**config.mk**
```make
export PLATFORM = asap7
export DESIGN_NAME = score_combo_manager
export DESIGN_NICKNAME = d
export VERILOG_FILES = /design/src/rtl/score_combo_manager.sv
export SDC_FILE = /design/constraint.sdc
export NUM_CORES = 1
export LEC_CHECK = 0
export BUFFER_PORTS_ARGS = -buffer_cell BUFx2_ASAP7_75t_R
export CAP_MARGIN = 15
export CORE_ASPECT_RATIO = 0.9
export CORE_MARGIN = 2
export CORE_UTILIZATION = 54
export CORNER = BC
export DETAILED_ROUTE_END_ITERATION = 10
export PLACE_DENSITY = 0.89
export SYNTH_ARGS = -nofsm -noshare
export SYNTH_HDL_FRONTEND = slang
export SYNTH_SLANG_ARGS = --single-unit
```
**constraint.sdc**
```tcl
# times in ps, capacitances in fF
create_clock -name clk -period 320 [get_ports clk]
set_input_delay 16 -clock clk [delete_from_list [all_inputs] [get_ports clk]]
set_output_delay 16 -clock clk [all_outputs]
set_load 5 [all_outputs]
```
**src/rtl/score_combo_manager.sv**
```systemverilog
// Rhythm-game scoring: accumulates score, combo and judgment counts over one song
// through an IDLE/PLAY/DONE sequence.
module score_combo_manager #(
    parameter int unsigned TOTAL_NOTES = 32,
    parameter int unsigned MAX_SCORE   = 1000000,
    parameter int unsigned SCORE_W     = 20,
    parameter int unsigned COUNT_W     = 8
) (
    input  logic               clk,
    input  logic               rst,
    input  logic               start,
    input  logic               clear,
    input  logic               judge_valid,
    input  logic [1:0]         judge_grade,
    output logic [SCORE_W-1:0] score,
    output logic [COUNT_W-1:0] combo,
    output logic [COUNT_W-1:0] max_combo,
    output logic [COUNT_W-1:0] notes_judged,
    output logic [COUNT_W-1:0] perfect_cnt,
    output logic [COUNT_W-1:0] miss_cnt,
    output logic               playing,
    output logic               done,
    output logic               full_combo
);

    localparam logic [1:0] S_IDLE = 2'd0;
    localparam logic [1:0] S_PLAY = 2'd1;
    localparam logic [1:0] S_DONE = 2'd2;

    localparam int unsigned STEP = MAX_SCORE / TOTAL_NOTES;
    localparam logic [SCORE_W:0]   INC_PERFECT = (SCORE_W+1)'(STEP);
    localparam logic [SCORE_W:0]   INC_GREAT   = (SCORE_W+1)'((STEP * 3) / 4);
    localparam logic [SCORE_W:0]   INC_GOOD    = (SCORE_W+1)'(STEP / 2);
    localparam logic [SCORE_W:0]   MAX_EXT     = (SCORE_W+1)'(MAX_SCORE);
    localparam logic [SCORE_W-1:0] MAX_OUT     = SCORE_W'(MAX_SCORE);
    localparam logic [COUNT_W-1:0] TOTAL_C     = COUNT_W'(TOTAL_NOTES);

    logic [1:0]         state_q, state_d;
    logic [SCORE_W-1:0] score_q, score_d;
    logic [COUNT_W-1:0] combo_q, combo_d;
    logic [COUNT_W-1:0] maxc_q, maxc_d;
    logic [COUNT_W-1:0] notes_q, notes_d;
    logic [COUNT_W-1:0] perf_q, perf_d;
    logic [COUNT_W-1:0] miss_q, miss_d;
    logic               playing_q, playing_d;
    logic               done_q, done_d;
    logic               fc_q, fc_d;
    logic [SCORE_W:0]   inc;
    logic [SCORE_W:0]   sum;

    always_comb begin
        case (judge_grade)
            2'd3:    inc = INC_PERFECT;
            2'd2:    inc = INC_GREAT;
            2'd1:    inc = INC_GOOD;
            default: inc = '0;
        endcase
        sum = {1'b0, score_q} + inc;
    end

    always_comb begin
        state_d   = state_q;
        score_d   = score_q;
        combo_d   = combo_q;
        maxc_d    = maxc_q;
        notes_d   = notes_q;
        perf_d    = perf_q;
        miss_d    = miss_q;
        playing_d = playing_q;
        done_d    = done_q;
        fc_d      = fc_q;
        if (clear) begin
            state_d   = S_IDLE;
            score_d   = '0;
            combo_d   = '0;
            maxc_d    = '0;
            notes_d   = '0;
            perf_d    = '0;
            miss_d    = '0;
            playing_d = 1'b0;
            done_d    = 1'b0;
            fc_d      = 1'b0;
        end else begin
            case (state_q)
                S_IDLE: begin
                    // a judgment arriving with start is intentionally dropped
                    if (start) begin
                        state_d   = S_PLAY;
                        score_d   = '0;
                        combo_d   = '0;
                        maxc_d    = '0;
                        notes_d   = '0;
                        perf_d    = '0;
                        miss_d    = '0;
                        playing_d = 1'b1;
                        done_d    = 1'b0;
                        fc_d      = 1'b0;
                    end
                end
                S_PLAY: begin
                    if (judge_valid) begin
                        notes_d = notes_q + 1'b1;
                        if (judge_grade == 2'd3) perf_d = perf_q + 1'b1;
                        if (judge_grade == 2'd0) begin
                            miss_d  = miss_q + 1'b1;
                            combo_d = '0;
                        end else if (combo_q != '1) begin
                            combo_d = combo_q + 1'b1;
                        end
                        maxc_d  = (combo_d > maxc_q) ? combo_d : maxc_q;
                        score_d = (sum > MAX_EXT) ? MAX_OUT : sum[SCORE_W-1:0];
                        if (notes_d == TOTAL_C) begin
                            state_d   = S_DONE;
                            playing_d = 1'b0;
                            done_d    = 1'b1;
                            fc_d      = (miss_d == '0);
                            // all-PERFECT absorbs the integer-division remainder
                            if (perf_d == TOTAL_C) score_d = MAX_OUT;
                        end
                    end
                end
                S_DONE: ;
                default: begin
                    state_d   = S_IDLE;
                    playing_d = 1'b0;
                    done_d    = 1'b0;
                    fc_d      = 1'b0;
                end
            endcase
        end
    end

    always_ff @(posedge clk or posedge rst) begin
        if (rst) begin
            state_q   <= S_IDLE;
            score_q   <= '0;
            combo_q   <= '0;
            maxc_q    <= '0;
            notes_q   <= '0;
            perf_q    <= '0;
            miss_q    <= '0;
            playing_q <= 1'b0;
            done_q    <= 1'b0;
            fc_q      <= 1'b0;
        end else begin
            state_q   <= state_d;
            score_q   <= score_d;
            combo_q   <= combo_d;
            maxc_q    <= maxc_d;
            notes_q   <= notes_d;
            perf_q    <= perf_d;
            miss_q    <= miss_d;
            playing_q <= playing_d;
            done_q    <= done_d;
            fc_q      <= fc_d;
        end
    end

    assign score        = score_q;
    assign combo        = combo_q;
    assign max_combo    = maxc_q;
    assign notes_judged = notes_q;
    assign perfect_cnt  = perf_q;
    assign miss_cnt     = miss_q;
    assign playing      = playing_q;
    assign done         = done_q;
    assign full_combo   = fc_q;

endmodule

```
**asap7_excerpts/config.mk**
```make
# From asap7/config.mk (excerpt)
# A value set with ?= is a default, which the design's own settings replace.
export DONT_USE_CELLS          = *x1p*_ASAP7* *xp*_ASAP7*
export DONT_USE_CELLS          += SDF* ICG*
export IO_PLACER_H             ?= M4
export IO_PLACER_V             ?= M5
export PLACE_DENSITY ?= 0.60
export MIN_ROUTING_LAYER       ?= M2
export MIN_CLK_ROUTING_LAYER   ?= M4
export MAX_ROUTING_LAYER       ?= M7
```
**asap7_excerpts/tech.lef**
```lef
# From asap7/lef/asap7_tech_1x_201209.lef (excerpt)
LAYER M1
  TYPE ROUTING ;
  DIRECTION VERTICAL ;
  PITCH 0.036 ;
  WIDTH 0.018 ;
END M1
LAYER M2
  TYPE ROUTING ;
  DIRECTION HORIZONTAL ;
  WIDTH 0.018 ;
  PITCH 0.045 0.036 ;
END M2
LAYER M3
  TYPE ROUTING ;
  DIRECTION VERTICAL ;
  PITCH 0.036 ;
  WIDTH 0.018 ;
END M3
LAYER M4
  TYPE ROUTING ;
  DIRECTION HORIZONTAL ;
  PITCH 0.048 ;
  WIDTH 0.024 ;
END M4
LAYER M5
  TYPE ROUTING ;
  DIRECTION VERTICAL ;
  PITCH 0.048 ;
  WIDTH 0.024 ;
END M5
LAYER M6
  TYPE ROUTING ;
  DIRECTION HORIZONTAL ;
  PITCH 0.064 ;
  WIDTH 0.032 ;
END M6
LAYER M7
  TYPE ROUTING ;
  DIRECTION VERTICAL ;
  PITCH 0.064 ;
  WIDTH 0.032 ;
  TYPE ROUTING ;
  DIRECTION VERTICAL ;
END M7
# From asap7/lef/asap7sc7p5t_28_R_1x_220121a.lef (excerpt)
SITE asap7sc7p5t
  CLASS CORE ;
  SIZE 0.054 BY 0.270 ;
END asap7sc7p5t
```
**asap7_excerpts/setRC.tcl**
```tcl
# From asap7/setRC.tcl (excerpt)
# kohm/um and fF/um, for estimates until the routed wires are extracted.
set_layer_rc -layer M2 -resistance 4.62311E-02 -capacitance 1.84542E-01
set_layer_rc -layer M3 -resistance 3.63251E-02 -capacitance 1.53955E-01
set_layer_rc -layer M4 -resistance 2.03083E-02 -capacitance 1.89434E-01
set_layer_rc -layer M5 -resistance 1.93005E-02 -capacitance 1.71593E-01
set_layer_rc -layer M6 -resistance 1.18619E-02 -capacitance 1.76146E-01
set_layer_rc -layer M7 -resistance 1.25311E-02 -capacitance 1.47030E-01
set_wire_rc -signal -resistance 3.23151E-02 -capacitance 1.73323E-01
set_wire_rc -clock -resistance 5.13971E-02 -capacitance 1.44549E-01
```
**asap7_excerpts/cells.lib**
```liberty
/* An excerpt, not the whole library; the values are those that the flow read. It holds, for a
   selection of cell families, the type with the most total area after synthesis of run 1. It also
   covers part of the worst setup path after layout of run 1. Some of that path's arcs have their
   delay table, in full. The other tables are samples, cut to their first index points. All files
   have the units and conditions of the first. Everything else is left out. */
/* asap7/lib/NLDM/asap7sc7p5t_AO_RVT_FF_nldm_211120.lib.gz */
library (asap7sc7p5t_AO_RVT_FF_nldm_211120) {
  delay_model : table_lookup;
  capacitive_load_unit (1,ff);
  leakage_power_unit : "1pW";
  time_unit : "1ps";
  voltage_unit : "1V";
  nom_temperature : 0;
  nom_voltage : 0.77;
  operating_conditions (PVT_0P77V_0C) {
    process : 1;
    temperature : 0;
    voltage : 0.77;
  }
  cell (AO21x1_ASAP7_75t_R) {
    area : 0.08748;
    leakage_power () {
      value : 82.0151;
    }
    pin (Y) {
      direction : output;
      function : "(A1 * A2) + (B)";
    }
    pin (A1) {
      direction : input;
      capacitance : 0.620008;
    }
    pin (A2) {
      direction : input;
      capacitance : 0.634173;
    }
    pin (B) {
      direction : input;
      capacitance : 0.634463;
    }
  }
}
/* asap7/lib/NLDM/asap7sc7p5t_SIMPLE_RVT_FF_nldm_211120.lib.gz */
library (asap7sc7p5t_SIMPLE_RVT_FF_nldm_250407) {
  lu_table_template (delay_template_7x7) {
    variable_1 : input_net_transition;
    variable_2 : total_output_net_capacitance;
  }
  cell (AND2x4_ASAP7_75t_R) {
    area : 0.1458;
    pin (Y) {
      direction : output;
      function : "(A * B)";
      timing () {
        related_pin : "A";
        timing_sense : positive_unate;
        timing_type : combinational;
        cell_rise (delay_template_7x7) {
          index_1 ("5, 10, 20, 40, 80, 160, 320");
          index_2 ("2.88, 5.76, 11.52, 23.04, 46.08, 92.16, 184.32");
          values ( \
            "14.1591, 16.6576, 20.9702, 28.8884, 44.2646, 74.8238, 135.855", \
            "15.1338, 17.6328, 21.9474, 29.8748, 45.2522, 75.8174, 136.846", \
            "16.8354, 19.3491, 23.6948, 31.6259, 47.0055, 77.5706, 138.591", \
            "19.2631, 21.8257, 26.2379, 34.2473, 49.6735, 80.2376, 141.254", \
            "22.5092, 25.1424, 29.6168, 37.6645, 53.1453, 83.7773, 144.788", \
            "26.2042, 29.0096, 33.6181, 41.7608, 57.2003, 87.833, 148.959", \
            "29.3374, 32.5218, 37.4749, 45.8641, 61.4765, 92.1453, 153.268" \
          );
        }
      }
    }
    pin (A) {
      direction : input;
      capacitance : 1.12829;
    }
    pin (B) {
      direction : input;
      capacitance : 1.0873;
    }
  }
  cell (XNOR2x2_ASAP7_75t_R) {
    area : 0.16038;
    cell_leakage_power : 154.365;
    leakage_power () {
      value : 154.365;
    }
    pin (Y) {
      direction : output;
      function : "(A * B) + (!A * !B)";
    }
    pin (A) {
      direction : input;
      capacitance : 1.08224;
    }
    pin (B) {
      direction : input;
      capacitance : 1.01434;
    }
  }
}
/* asap7/lib/NLDM/asap7sc7p5t_SEQ_RVT_FF_nldm_220123.lib */
library (asap7sc7p5t_SEQ_RVT_FF_nldm_220123) {
  lu_table_template (delay_template_7x7) {
    variable_1 : input_net_transition;
    variable_2 : total_output_net_capacitance;
  }
  power_lut_template (passive_power_template_7x1) {
    variable_1 : input_transition_time;
  }
  cell (DFFASRHQNx1_ASAP7_75t_R) {
    area : 0.37908;
    leakage_power () {
      value : 190.671;
    }
    pin (QN) {
      direction : output;
      function : "IQN";
      timing () {
        related_pin : "CLK";
        timing_sense : non_unate;
        timing_type : rising_edge;
        cell_fall (delay_template_7x7) {
          index_1 ("5, 10, 20, 40, 80, 160, 320");
          index_2 ("0.72, 1.44, 2.88, 5.76, 11.52, 23.04, 46.08");
          values ( \
            "36.5224, 40.4407, 46.7566, 56.3899, 71.9257, 99.6584, 153.253", \
            "38.0546, 41.9779, 48.2945, 57.9249, 73.4601, 101.169, 154.744", \
            "40.8568, 44.7739, 51.0991, 60.73, 76.2625, 103.966, 157.508", \
            "45.0069, 48.9207, 55.2367, 64.8754, 80.4174, 108.155, 161.747", \
            "50.5199, 54.4289, 60.7485, 70.3828, 85.9414, 113.695, 167.257", \
            "57.7569, 61.6462, 67.9493, 77.5765, 93.1119, 120.851, 174.49", \
            "66.8251, 70.6945, 76.9778, 86.5942, 102.135, 129.85, 183.41" \
          );
        }
      }
    }
    pin (CLK) {
      direction : input;
      capacitance : 0.503152;
      internal_power () {
        when : "(!D * !RESETN * !SETN * !QN)";
        rise_power (passive_power_template_7x1) {
          index_1 ("5, 10, 20");
          values ( \
            "0.3345, 0.32966, 0.324972" \
          );
        }
      }
    }
    pin (D) {
      direction : input;
      capacitance : 0.623429;
    }
    pin (RESETN) {
      direction : input;
      capacitance : 0.802909;
    }
    pin (SETN) {
      direction : input;
      capacitance : 1.16446;
    }
    ff (IQN,IQNN) {
      clear : "!SETN";
      clocked_on : "CLK";
      next_state : "!D";
      preset : "!RESETN";
    }
  }
}
```
# The excerpt's cells in the synthesized netlist of run 1
# synth_cell_usage
cell,count,area_um2
DFFASRHQNx1,63,23.882
AO21x1,55,4.811
XNOR2x2,24,3.849
AND2x4,1,0.146
other types (40),446,41.276
total,589,73.964

# Worst setup path after layout of run 1, arc by arc
# Extracted parasitics: loads include the wires, and delays are computed at the effective capacitance, not at the whole load.
# layout_launch
kind,register -> register
launch_clock_arrival_ps,45.5
# layout_path_arcs
cell,pins,edge_in_out,input_wire_delay_ps,input_transition_ps,fanout,load_cap_fF,arc_delay_ps
DFFASRHQNx1,CLK->QN,rise->fall,0.0,15.1,2,2.24,46.8
INVx2,A->Y,fall->rise,0.1,23.9,2,2.68,11.4
AND2x4,A->Y,rise->rise,0.4,14.2,1,2.55,15.4
FAx1,A->CON,rise->fall,0.4,8.1,4,3.10,21.6
OA21x2,A1->Y,fall->fall,0.3,40.1,1,0.74,22.5
OR3x1,C->Y,fall->fall,0.1,7.0,1,0.51,19.4
OA211x2,C->Y,fall->fall,0.0,8.1,2,1.51,28.2
OA21x2,A2->Y,fall->fall,0.1,11.3,3,2.83,20.9
BUFx3,A->Y,fall->fall,0.2,11.8,1,1.23,14.1
XNOR2x2,A->Y,fall->rise,0.1,5.5,3,2.42,22.3
AND3x1,B->Y,rise->rise,0.1,11.8,1,0.79,18.3
OA21x2,A2->Y,rise->rise,0.1,9.4,1,1.33,16.2
AO31x2,A3->Y,rise->rise,0.1,8.4,2,1.66,16.7
AO21x2,B->Y,rise->rise,0.2,10.4,8,8.81,23.5
AND2x4,A->Y,rise->rise,1.0,31.4,6,4.58,19.4
AO32x1,A3->Y,rise->rise,0.7,12.5,1,0.93,18.9
# layout_capture
arrival_time_ps,385.3
required_ps,353.0
path_slack_ps,-32.3

==> results of run 1 <==
[per-layer routing]
metal / up-vias / share of wire, %
M7: - / 0.11
M6: 2 / 0
M5: 2 / 2.1
M4: 58 / 15
M3: 567 / 51
M2: 3475 / 32
M1: 2371 / -
[registers in the layout (all words and copies together) (netlist names)]
register,count
max_combo,8
combo,8
score,20
full_combo,1
miss_cnt,8
perfect_cnt,8
state_q,2
notes_judged,8
[final cells by class]
class	instances	area, µm²	share of cell area (%)
Clock buffer	15	1.881	2.073
Clock inverter	1	0.08748	0.09643
Inverter	86	3.835	4.227
Multi-Input combinational cell	408	43.48	47.93
Sequential cell	63	23.88	26.33
Tap cell	80	2.333	2.572
Tie cell	63	2.756	3.038
Timing Repair Buffer	151	12.47	13.74
[how the worst min path moves through the flow]
| stage | start | to | slack [ps] | cells past startpoint |
|---|---|---|---|---|
| floorplan | clear | state_q[0]$_DFFE_PP0P_ | 21 | 2 |
| CTS | start | state_q[0]$_DFFE_PP0P_ | 1 | 5 |
| finish | start | state_q[0]$_DFFE_PP0P_ | 3 | 5 |
| global placement | miss_cnt[7]$_DFFE_PP0P_ | miss_cnt[7]$_DFFE_PP0P_ | 39 | 1 |
| global route | start | state_q[0]$_DFFE_PP0P_ | 2 | 5 |
| detailed placement | miss_cnt[7]$_DFFE_PP0P_ | miss_cnt[7]$_DFFE_PP0P_ | 39 | 1 |
[cell families after synthesis]
family	after synthesis	share of synthesized area, %
AND/OR/NAND/NOR	194	23.97
AO/OA/AOI/OAI	177	26.47
buffers and inverters	117	9.127
flip-flops	63	32.29
XOR/XNOR	34	7.451
adder cells (fa/ha/maj)	3	0.6308
other	1	0.05914
[what timing repair did]
action                     4_1_cts  5_1_grt
pin swaps                        6        7
hold buffers                     2        0
setup endpoints to repair       20       20
setup buffers                    3        3
hold endpoints to repair         2        0
gates resized for setup          2        2
[power breakdown]
part	switching [mW]	leakage (nW)	total (mW)	internal, mW
sequential	0.00995	6.32	0.188	0.178
clock	0.109	1.60	0.255	0.146
combinational	0.127	49.0	0.237	0.110
total	0.246	56.9	0.679	0.434
[stage by stage]
stage	utilization, %	power, mW	std cells
floorplan	-	0.3711	651
global placement	66.39	0.4202	843
detailed placement	66.39	0.4234	843
CTS	68.24	0.6763	864
global route	68.52	0.6991	867
finish	68.52	0.6795	867
[worst max-delay path, cell delays in order, from the launching register on]
cell         delay (ps)
DFFASRHQNx1          47
INVx2                11
AND2x4               15
FAx1                 22
OA21x2               23
OR3x1                19
OA211x2              28
OA21x2               21
BUFx3                14
XNOR2x2              22
AND3x1               18
OA21x2               16
AO31x2               17
AO21x2               23
AND2x4               19
AO32x1               19
[cell usage after synthesis, types with 2 or more instances]
| cell | n | area, µm² |
|---|---|---|
| AND3x1 | 34 | 2.974 |
| AND5x1 | 8 | 0.9331 |
| AO21x2 | 2 | 0.2041 |
| OA211x2 | 19 | 2.216 |
| AO221x1 | 3 | 0.4374 |
| AND4x1 | 5 | 0.5103 |
| BUFx2 | 24 | 1.750 |
| AO32x1 | 21 | 2.449 |
| NOR2x1 | 25 | 2.187 |
| BUFx12f | 2 | 0.5249 |
| AND2x2 | 27 | 2.362 |
| OAI22x1 | 10 | 1.458 |
| MAJx2 | 2 | 0.2624 |
| AO21x1 | 55 | 4.811 |
| NAND2x1 | 30 | 2.624 |
| OA22x2 | 3 | 0.4374 |
| DFFASRHQNx1 | 63 | 23.88 |
| XNOR2x1 | 4 | 0.6998 |
| OR2x2 | 16 | 1.400 |
| OR4x1 | 12 | 1.225 |
| BUFx6f | 4 | 0.5832 |
| XNOR2x2 | 24 | 3.849 |
| OA21x2 | 28 | 2.858 |
| XOR2x2 | 6 | 0.9623 |
| OAI21x1 | 16 | 1.866 |
| OR3x1 | 31 | 2.712 |
| AO22x1 | 4 | 0.5249 |
| AOI21x1 | 10 | 1.166 |
| OR5x1 | 3 | 0.3499 |
| INVx1 | 84 | 3.674 |
==> results.tsv, run 1 <==
stage	metric	value	unit
setup_path	R2R depth	15	
cells_and_area	cell area after layout	90.72	µm²
clocking	Clock Latency Late Sink	47	ps
floorplanning	Site Rows	40	
timing	setup TNS	-517.6	ps
place	Setup WS pre-CTS	-48.00	ps
setup_path	Worst R2R End	score[5]$_DFFE_PP0P_	
timing	max-slew violation count	0	
setup_path	worst r2r src	score[0]$_DFFE_PP0P_	
outcome	status	complete, but fails checks	
floorplanning	I/O pin count	70	
setup_path	required time of the critical path	353	ps
grt	M2 Resource Use GR	19.58	%
outcome	failing checks	negative setup slack	
grt	grt ovf	0	
setup_path	Critical Path Sink	score[5]$_DFFE_PP0P_	
power_and_ir_drop	Leak	56.92	nW
synthesis	post-synth cell types	44	
setup_path	Crit Path Max Fanout	8	
synthesis	ys flop type	DFFASRHQNx1	
drt	final WL	1845	µm
setup_path	Setup CP Type	reg -> reg	
clocking	H-tree levels	3	
grt	first-pass GRT wire length	2920	µm
cells_and_area	# fillers	630	
timing	Final Hold Viols	0	
cells_and_area	commonest non-fill, non-tap cell in the layout	INVx1	
drt	M4 routed WL	277	µm
timing	min cycle time layout	352.3	ps
cells_and_area	nets	790	
grt	GRT M3 Usage	18.96	%
drt	drt drc	0	
grt	vias in the first global route	5835	
drt	average wire per standard cell	2.128	µm
drt	DRT M2 WL	582	µm
grt	M4 Usage GRT	3.292	%
synthesis	synthesized area	73.96	µm²
synthesis	Avg Inst Size Synth	0.1256	µm²
timing	Max Clk Rate	2839	MHz
floorplanning	Die Ht	15.10	µm
setup_path	CP Capture Type	flip-flop	
power_and_ir_drop	PD cells	7490	mW/mm²
timing	Setup WS post-layout	-32.27	ps
place	Placed Area	87.89	µm²
cells_and_area	Layout area overhead	22.65	%
clocking	CTS Buffer Depth	2	
clocking	clock sinks	63	
timing	clock skew	3.453	ps
setup_path	Reg2Reg Setup Slack	-32	ps
cells_and_area	antenna diode count	0	
floorplanning	Core ar.	132.4	µm²
place	GPL Wtd Cong	0.5954	
timing	final setup vio count	20	
place	HPWL after detailed placement	1422	µm
cells_and_area	fraction of layout cells with a size suffix above 1	38.88	%
synthesis	Yosys Warn Count	1	
grt	GRT Resource Usage Total	8.994	%
clocking	TritonCTS clock tree	done	
floorplanning	die area	246.7	µm²
grt	Top Usage Layer GRT	M2	
clocking	Clk pin slew, worst setup/hold paths	16	ps
timing	Worst slew margin	27.40	%
drt	total iterations of the first detailed-routing run	6	
drt	vias per cell	7.468	
synthesis	Yosys reg bits	63	
clocking	CTS buffer count	9	
job	# Max-Cap Violations	0	
min_path	Hold Path Class	in -> reg	
timing	minimum hold slack	3.324	ps
cells_and_area	leading cell types in the layout, fill and taps excluded	82 x INVx1, 75 x BUFx3, 73 x BUFx2, 63 x DFFASRHQNx1, 63 x TIEHIx1	
floorplanning	initial core utilization	55.87	%
grt	largest net degree at the start of global routing	64	
setup_path	critical path arrival	385	ps
synthesis	Seq/Total Area, Yosys	32.29	%
synthesis	Cells after Synth	589	
place	IO buf count	69	
clocking	clock root buffer	BUFx4	
drt	DRT iter0 DRCs	256	
floorplanning	die width	16.34	µm
setup_path	startpoint type of the worst setup path	flip-flop	
setup_path	Worst setup startpoint	score[0]$_DFFE_PP0P_	
timing	Tightest Pin Transition	232.3	ps
drt	antenna viol nets, final	0	
drt	M3 Wirelength	942	µm
timing	unrepaired setup endpoints after global routing	yes	
synthesis	FFs w/ async S/R, synth	100.0	%
drt	routed vias	6475	
timing	fin crit share	110.1	%
power_and_ir_drop	VDD IR max	3.041	mV
Power figures use the tool's default switching activity.
==> inputs of run 2 (changes only) <==
--- a/config.mk
+++ b/config.mk
@@ -13,6 +13,8 @@
 export CORNER = BC
 export DETAILED_ROUTE_END_ITERATION = 10
 export PLACE_DENSITY = 0.89
+export RECOVER_POWER = 50
+export SETUP_SLACK_MARGIN = 5.0
 export SYNTH_ARGS = -nofsm -noshare
 export SYNTH_HDL_FRONTEND = slang
 export SYNTH_SLANG_ARGS = --single-unit
==> run 2 against run 1 <==
Against the previous run: the flow finishes with violations (max-capacitance violations, max-slew violations, negative setup slack); largest cell class unchanged; clock skew decreased by 0.46 ps; register-to-register slack barely moved; routed wire length decreased by 0.16%; via count fell by 0.31%; fmax about the same; critical path depth decreased by 2; flip-flop and latch count stayed put; count of clock-buffer cells in the layout stayed put; total power about the same; combinational power about the same; first-iteration DRC count down 0.78%; global-route usage unchanged.
==> results.tsv, run 2 (synthesis results as in run 1) <==
stage	metric	value	unit
clocking	clock sinks	63	
setup_path	slowest cell on the critical path	DFFASRHQNx1	
drt	vias per cell	7.437	
clocking	Clock Latency Late Sink	47	ps
drt	routed vias	6455	
grt	largest net degree at the start of global routing	64	
timing	final setup vio count	20	
clocking	CTS buffer count	9	
place	Setup WS pre-CTS	-48.00	ps
timing	min cycle time layout	352.1	ps
floorplanning	initial core utilization	55.87	%
setup_path	CP Capture Type	flip-flop	
place	Placed Area	87.89	µm²
timing	Setup WS post-layout	-32.08	ps
cells_and_area	nets	791	
job	# Max-Cap Violations	1	
floorplanning	Core ar.	132.4	µm²
place	HPWL after detailed placement	1422	µm
floorplanning	die width	16.34	µm
floorplanning	I/O pin count	70	
setup_path	top cell family by delay on the critical path	simple AND/OR/NAND/NOR gates	
setup_path	CP Depth	13	
cells_and_area	leading cell types in the layout, fill and taps excluded	83 x INVx1, 76 x BUFx3, 73 x BUFx2, 63 x DFFASRHQNx1, 63 x TIEHIx1	
min_path	Hold Path Stages	5	
cells_and_area	# fillers	630	
setup_path	Crit Path Max Fanout	8	
timing	Max Clk Rate	2840	MHz
cells_and_area	FF/Latch Area	23.88	µm²
setup_path	Reg2Reg Setup Slack	-32	ps
timing	max-slew violation count	64	
cells_and_area	antenna diode count	0	
setup_path	Slowest Stage Delay on Critical Path	47	ps
power_and_ir_drop	Leak	57.06	nW
place	placed cell count	843	
drt	antenna viol nets, final	0	
outcome	failing checks	max-capacitance violations, max-slew violations, negative setup slack	
timing	minimum hold slack	3.128	ps
drt	total iterations of the first detailed-routing run	6	
drt	drt drc	0	
cells_and_area	Layout area overhead	22.75	%
grt	GRT Resource Usage Total	8.994	%
setup_path	Buf+Inv Stages, Crit Path	3	
grt	grt ovf	0	
grt	vias in the first global route	5835	
clocking	Clk pin slew, worst setup/hold paths	16	ps
cells_and_area	Largest register FFs	20	
cells_and_area	commonest non-fill, non-tap cell in the layout	INVx1	
power_and_ir_drop	VDD IR max	3.059	mV
floorplanning	Die Ht	15.10	µm
grt	first-pass GRT wire length	2920	µm
drt	DRT iter0 DRCs	254	
timing	Worst slew margin	-27.04	%
place	IO buf count	69	
setup_path	required time of the critical path	353	ps
place	GPL Wtd Cong	0.5954	
outcome	status	complete, but fails checks	
power_and_ir_drop	Total Power	679.4	µW
timing	fin crit share	110.0	%
cells_and_area	cell area after layout	90.79	µm²
setup_path	Setup CP Type	reg -> reg	
cells_and_area	Core Util, Final	68.58	%
setup_path	startpoint type of the worst setup path	flip-flop	
timing	Tightest Pin Transition	406.5	ps
floorplanning	Site Rows	40	
min_path	Hold Path Class	in -> reg	
power_and_ir_drop	PD cells	7484	mW/mm²
clocking	CTS Buffer Depth	2	
setup_path	critical path arrival	385	ps
cells_and_area	non-filler cells, final	868	
setup_path	crit-path cells	INVx2 > AND2x4 > FAx1 > BUFx3 > XOR2x2 > XNOR2x2 > OR5x1 > INVx1 > AND5x1 > AND5x1 > AO21x2 > AND2x4 > AO32x1	
floorplanning	die area	246.7	µm²
drt	final WL	1842	µm
timing	setup TNS	-518.6	ps
setup_path	R2R depth	13	
timing	Final Hold Viols	0	
clocking	H-tree levels	3	
timing	unrepaired setup endpoints after global routing	yes	
cells_and_area	fraction of layout cells with a size suffix above 1	38.83	%
clocking	TritonCTS clock tree	done	
cells_and_area	multi-input logic area	43.48	µm²
drt	average wire per standard cell	2.122	µm
timing	clock skew	2.990	ps
clocking	clock root buffer	BUFx4	
==> run 2: cell types whose count changed in the layout (fill, tap and decap cells not counted), sizes merged <==
cell and change:
BUF +1
==> run 2: path summary, 6_finish.rpt <==
path / startpoint / to
worst max-delay path: score[0]$_DFFE_PP0P_ / score[5]$_DFFE_PP0P_
worst min-delay path: start / state_q[0]$_DFFE_PP0P_
worst max register to register: score[0]$_DFFE_PP0P_ / score[5]$_DFFE_PP0P_
worst min register to register: miss_cnt[7]$_DFFE_PP0P_ / miss_cnt[7]$_DFFE_PP0P_
max in group asynchronous: rst / score[10]$_DFFE_PP0P_
min in group asynchronous: rst / score[5]$_DFFE_PP0P_
==> run 2: layout make-up <==
| class | instances | share of cell area [%] |
|---|---|---|
| tap | 80 | 2.569 |
| inverter | 86 | 4.207 |
| clock buffer | 15 | 2.072 |
| sequential | 63 | 26.30 |
| multi-input combinational | 408 | 47.89 |
| timing repair buffer | 152 | 13.83 |
| clock inverter | 1 | 0.09635 |
| tie | 63 | 3.035 |
==> run 2: timing repair <==
| action | CTS | global route |
|---|---|---|
| setup buffers | 3 | 4 |
| hold buffers | 2 | 0 |
| endpoints found under the hold margin | 2 | 0 |
| gates resized for setup | 2 | 2 |
| pin swaps | 6 | 7 |
| cloned | 0 | 0 |
| endpoints found under the setup margin | 20 | 27 |
==> run 2: tightest hold or removal path: cells and delay by family <==
family                 cells  cell delay, ps
and+or+nand+nor            1              11
buffers and inverters      3              30
AOI/OAI and AO/OA          1               5
==> run 2: per-layer routing <==
layer | track usage (%) | routed length (µm) | share of wire [%] | vias to the layer above
M6 | 0 | 0 | 0 | 2
M7 | 0.1395 | 2 | 0.11 | -
M1 | - | - | - | 2373
M4 | 3.292 | 274 | 15 | 62
M5 | 1.613 | 37 | 2.0 | 2
M3 | 18.96 | 943 | 51 | 530
M2 | 19.58 | 583 | 32 | 3486
==> run 2: report_power, final <==
part	leakage, nW	switching (mW)	internal, mW
registers	6.32	0.00992	0.178
clock network	1.60	0.109	0.146
logic	49.1	0.127	0.110
==> inputs of run 3 (changes only) <==
--- a/config.mk
+++ b/config.mk
@@ -13,7 +13,6 @@
 export CORNER = BC
 export DETAILED_ROUTE_END_ITERATION = 10
 export PLACE_DENSITY = 0.89
-export RECOVER_POWER = 50
 export SETUP_SLACK_MARGIN = 5.0
 export SYNTH_ARGS = -nofsm -noshare
 export SYNTH_HDL_FRONTEND = slang
==> run 3 against run 2 <==
Against the previous run: the run ends with negative setup slack unresolved; worst hold slack unchanged; combinational power about the same; critical path depth unchanged; flip-flop and latch count unchanged; critical endpoint unchanged; largest cell class unchanged; largest power group unchanged; highest routed layer unchanged.
==> results.tsv, run 3 (synthesis results as in run 1) <==
stage	metric	value	unit
outcome	status	complete, but fails checks	
outcome	failing checks	negative setup slack	
min_path	Hold Path Class	in -> reg	
timing	max-slew violation count	0	
drt	antenna viol nets, final	0	
floorplanning	I/O pin count	70	
drt	routed vias	6455	
cells_and_area	fraction of layout cells with a size suffix above 1	38.96	%
cells_and_area	Core Util, Final	68.59	%
timing	Worst slew margin	29.58	%
drt	vias per cell	7.437	
floorplanning	die width	16.34	µm
drt	drt drc	0	
min_path	launch point of the worst hold path	start	
floorplanning	Site Rows	40	
power_and_ir_drop	PD cells	7483	mW/mm²
setup_path	Setup CP Type	reg -> reg	
power_and_ir_drop	VDD IR max	3.053	mV
timing	Tightest Pin Transition	225.3	ps
drt	total iterations of the first detailed-routing run	6	
setup_path	R2R depth	13	
setup_path	Worst R2R End	score[5]$_DFFE_PP0P_	
power_and_ir_drop	Total Power	679.4	µW
timing	Final Hold Viols	0	
timing	minimum hold slack	3.128	ps
setup_path	slowest cell on the critical path	DFFASRHQNx1	
setup_path	Crit Path Max Fanout	8	
clocking	Clock Latency Late Sink	47	ps
drt	M3 Wirelength	943	µm
cells_and_area	nets	791	
setup_path	CP Capture Type	flip-flop	
grt	GRT Resource Usage Total	8.994	%
timing	min cycle time layout	352.1	ps
floorplanning	Core ar.	132.4	µm²
setup_path	critical path arrival	385	ps
cells_and_area	commonest non-fill, non-tap cell in the layout	INVx1	
setup_path	crit-path cells	INVx2 > AND2x4 > FAx1 > BUFx3 > XOR2x2 > XNOR2x2 > OR5x1 > INVx1 > AND5x1 > AND5x1 > AO21x2 > AND2x4 > AO32x1	
clocking	TritonCTS clock tree	done	
setup_path	worst r2r src	score[0]$_DFFE_PP0P_	
clocking	CTS Buffer Depth	2	
timing	unrepaired setup endpoints after global routing	yes	
clocking	clock sinks	63	
floorplanning	die area	246.7	µm²
cells_and_area	# fillers	629	
place	Setup WS pre-CTS	-48.00	ps
drt	DRT M2 WL	583	µm
floorplanning	Die Ht	15.10	µm
clocking	clock root buffer	BUFx4	
min_path	Hold Path Stages	5	
timing	fin crit share	110.0	%
clocking	Clk pin slew, worst setup/hold paths	16	ps
setup_path	startpoint type of the worst setup path	flip-flop	
timing	Setup WS post-layout	-32.08	ps
power_and_ir_drop	Leak	57.08	nW
grt	grt ovf	0	
cells_and_area	Largest register FFs	20	
clocking	CTS buffer count	9	
setup_path	Reg2Reg Setup Slack	-32	ps
grt	first-pass GRT wire length	2920	µm
place	HPWL after detailed placement	1422	µm
place	IO buf count	69	
cells_and_area	Layout area overhead	22.77	%
timing	Max Clk Rate	2840	MHz
floorplanning	initial core utilization	55.87	%
clocking	H-tree levels	3	
drt	M4 routed WL	274	µm
grt	largest net degree at the start of global routing	64	
setup_path	required time of the critical path	353	ps
setup_path	Slowest Stage Delay on Critical Path	47	ps
job	# Max-Cap Violations	0	
place	GPL Wtd Cong	0.5954	
cells_and_area	antenna diode count	0	
min_path	Worst Hold End	state_q[0]$_DFFE_PP0P_	
grt	vias in the first global route	5835	
drt	DRT iter0 DRCs	254	
cells_and_area	leading cell types in the layout, fill and taps excluded	82 x INVx1, 76 x BUFx3, 73 x BUFx2, 63 x DFFASRHQNx1, 63 x TIEHIx1	
drt	final WL	1842	µm
drt	average wire per standard cell	2.122	µm
timing	clock skew	2.990	ps
timing	setup TNS	-518.6	ps
timing	final setup vio count	20	
==> run 3: area by class of cell <==
cell class                 instances  area (µm²)  area share, %
multi-input combinational        408       43.48          47.88
sequential                        63       23.88          26.30
timing repair buffer             152       12.55          13.82
inverter                          86       3.835          4.223
tie                               63       2.756          3.035
tap                               80       2.333          2.569
clock buffer                      15       1.881          2.071
clock inverter                     1     0.08748        0.09634
==> run 3: critical path, delay by kind of cell (launching register included) <==
kind | cells | cell delay (ps)
simple gates | 5 | 126
xor+xnor | 2 | 51
flops | 1 | 47
compound gates | 2 | 46
buf+inv | 3 | 40
fa+ha+maj | 1 | 27
==> run 3: how the worst max path moves through the flow <==
stage          slack (ps)  depth (start not counted)               endpoint                 start
2_1_floorplan         -48                         15  score[15]$_DFFE_PP0P_  score[0]$_DFFE_PP0P_
3_3_place_gp          -42                         15   score[0]$_DFFE_PP0P_        judge_grade[0]
6_report              -32                         13   score[5]$_DFFE_PP0P_  score[0]$_DFFE_PP0P_
5_1_grt               -39                         15   score[6]$_DFFE_PP0P_  score[0]$_DFFE_PP0P_
3_5_place_dp          -48                         15  score[15]$_DFFE_PP0P_        judge_grade[0]
4_1_cts               -26                         15   score[6]$_DFFE_PP0P_  score[0]$_DFFE_PP0P_
==> run 3: what timing repair did <==
| action | CTS | global route |
|---|---|---|
| pin swaps | 6 | 7 |
| gates resized for setup | 2 | 2 |
| endpoints found under the hold margin | 2 | 0 |
| endpoints found under the setup margin | 20 | 27 |
| hold buffers | 2 | 0 |
| setup buffers | 3 | 4 |
==> run 3: power breakdown <==
part           switching, mW  leakage [nW]  internal, mW  total (mW)
combinational          0.127          49.2         0.110       0.237
sequential           0.00992          6.32         0.178       0.187
clock                  0.109          1.60         0.146       0.255
==> run 3: metrics by stage <==
step | cell area [µm²] | cells
4_1_cts | 90.34 | 864
2_1_floorplan | 76.75 | 651
3_5_place_dp | 87.89 | 843
6_report | 90.80 | 868
5_1_grt | 90.80 | 868
3_3_place_gp | 87.89 | 843
==> run 3: metal layers <==
metal  vias up  track usage, %  share of wire (%)
M1        2373               -                  -
M2        3486           19.58                 32
M3         530           18.96                 51
M4          62           3.292                 15
M5           2           1.613                2.0
M6           2               0                  0
M7           -          0.1395               0.11
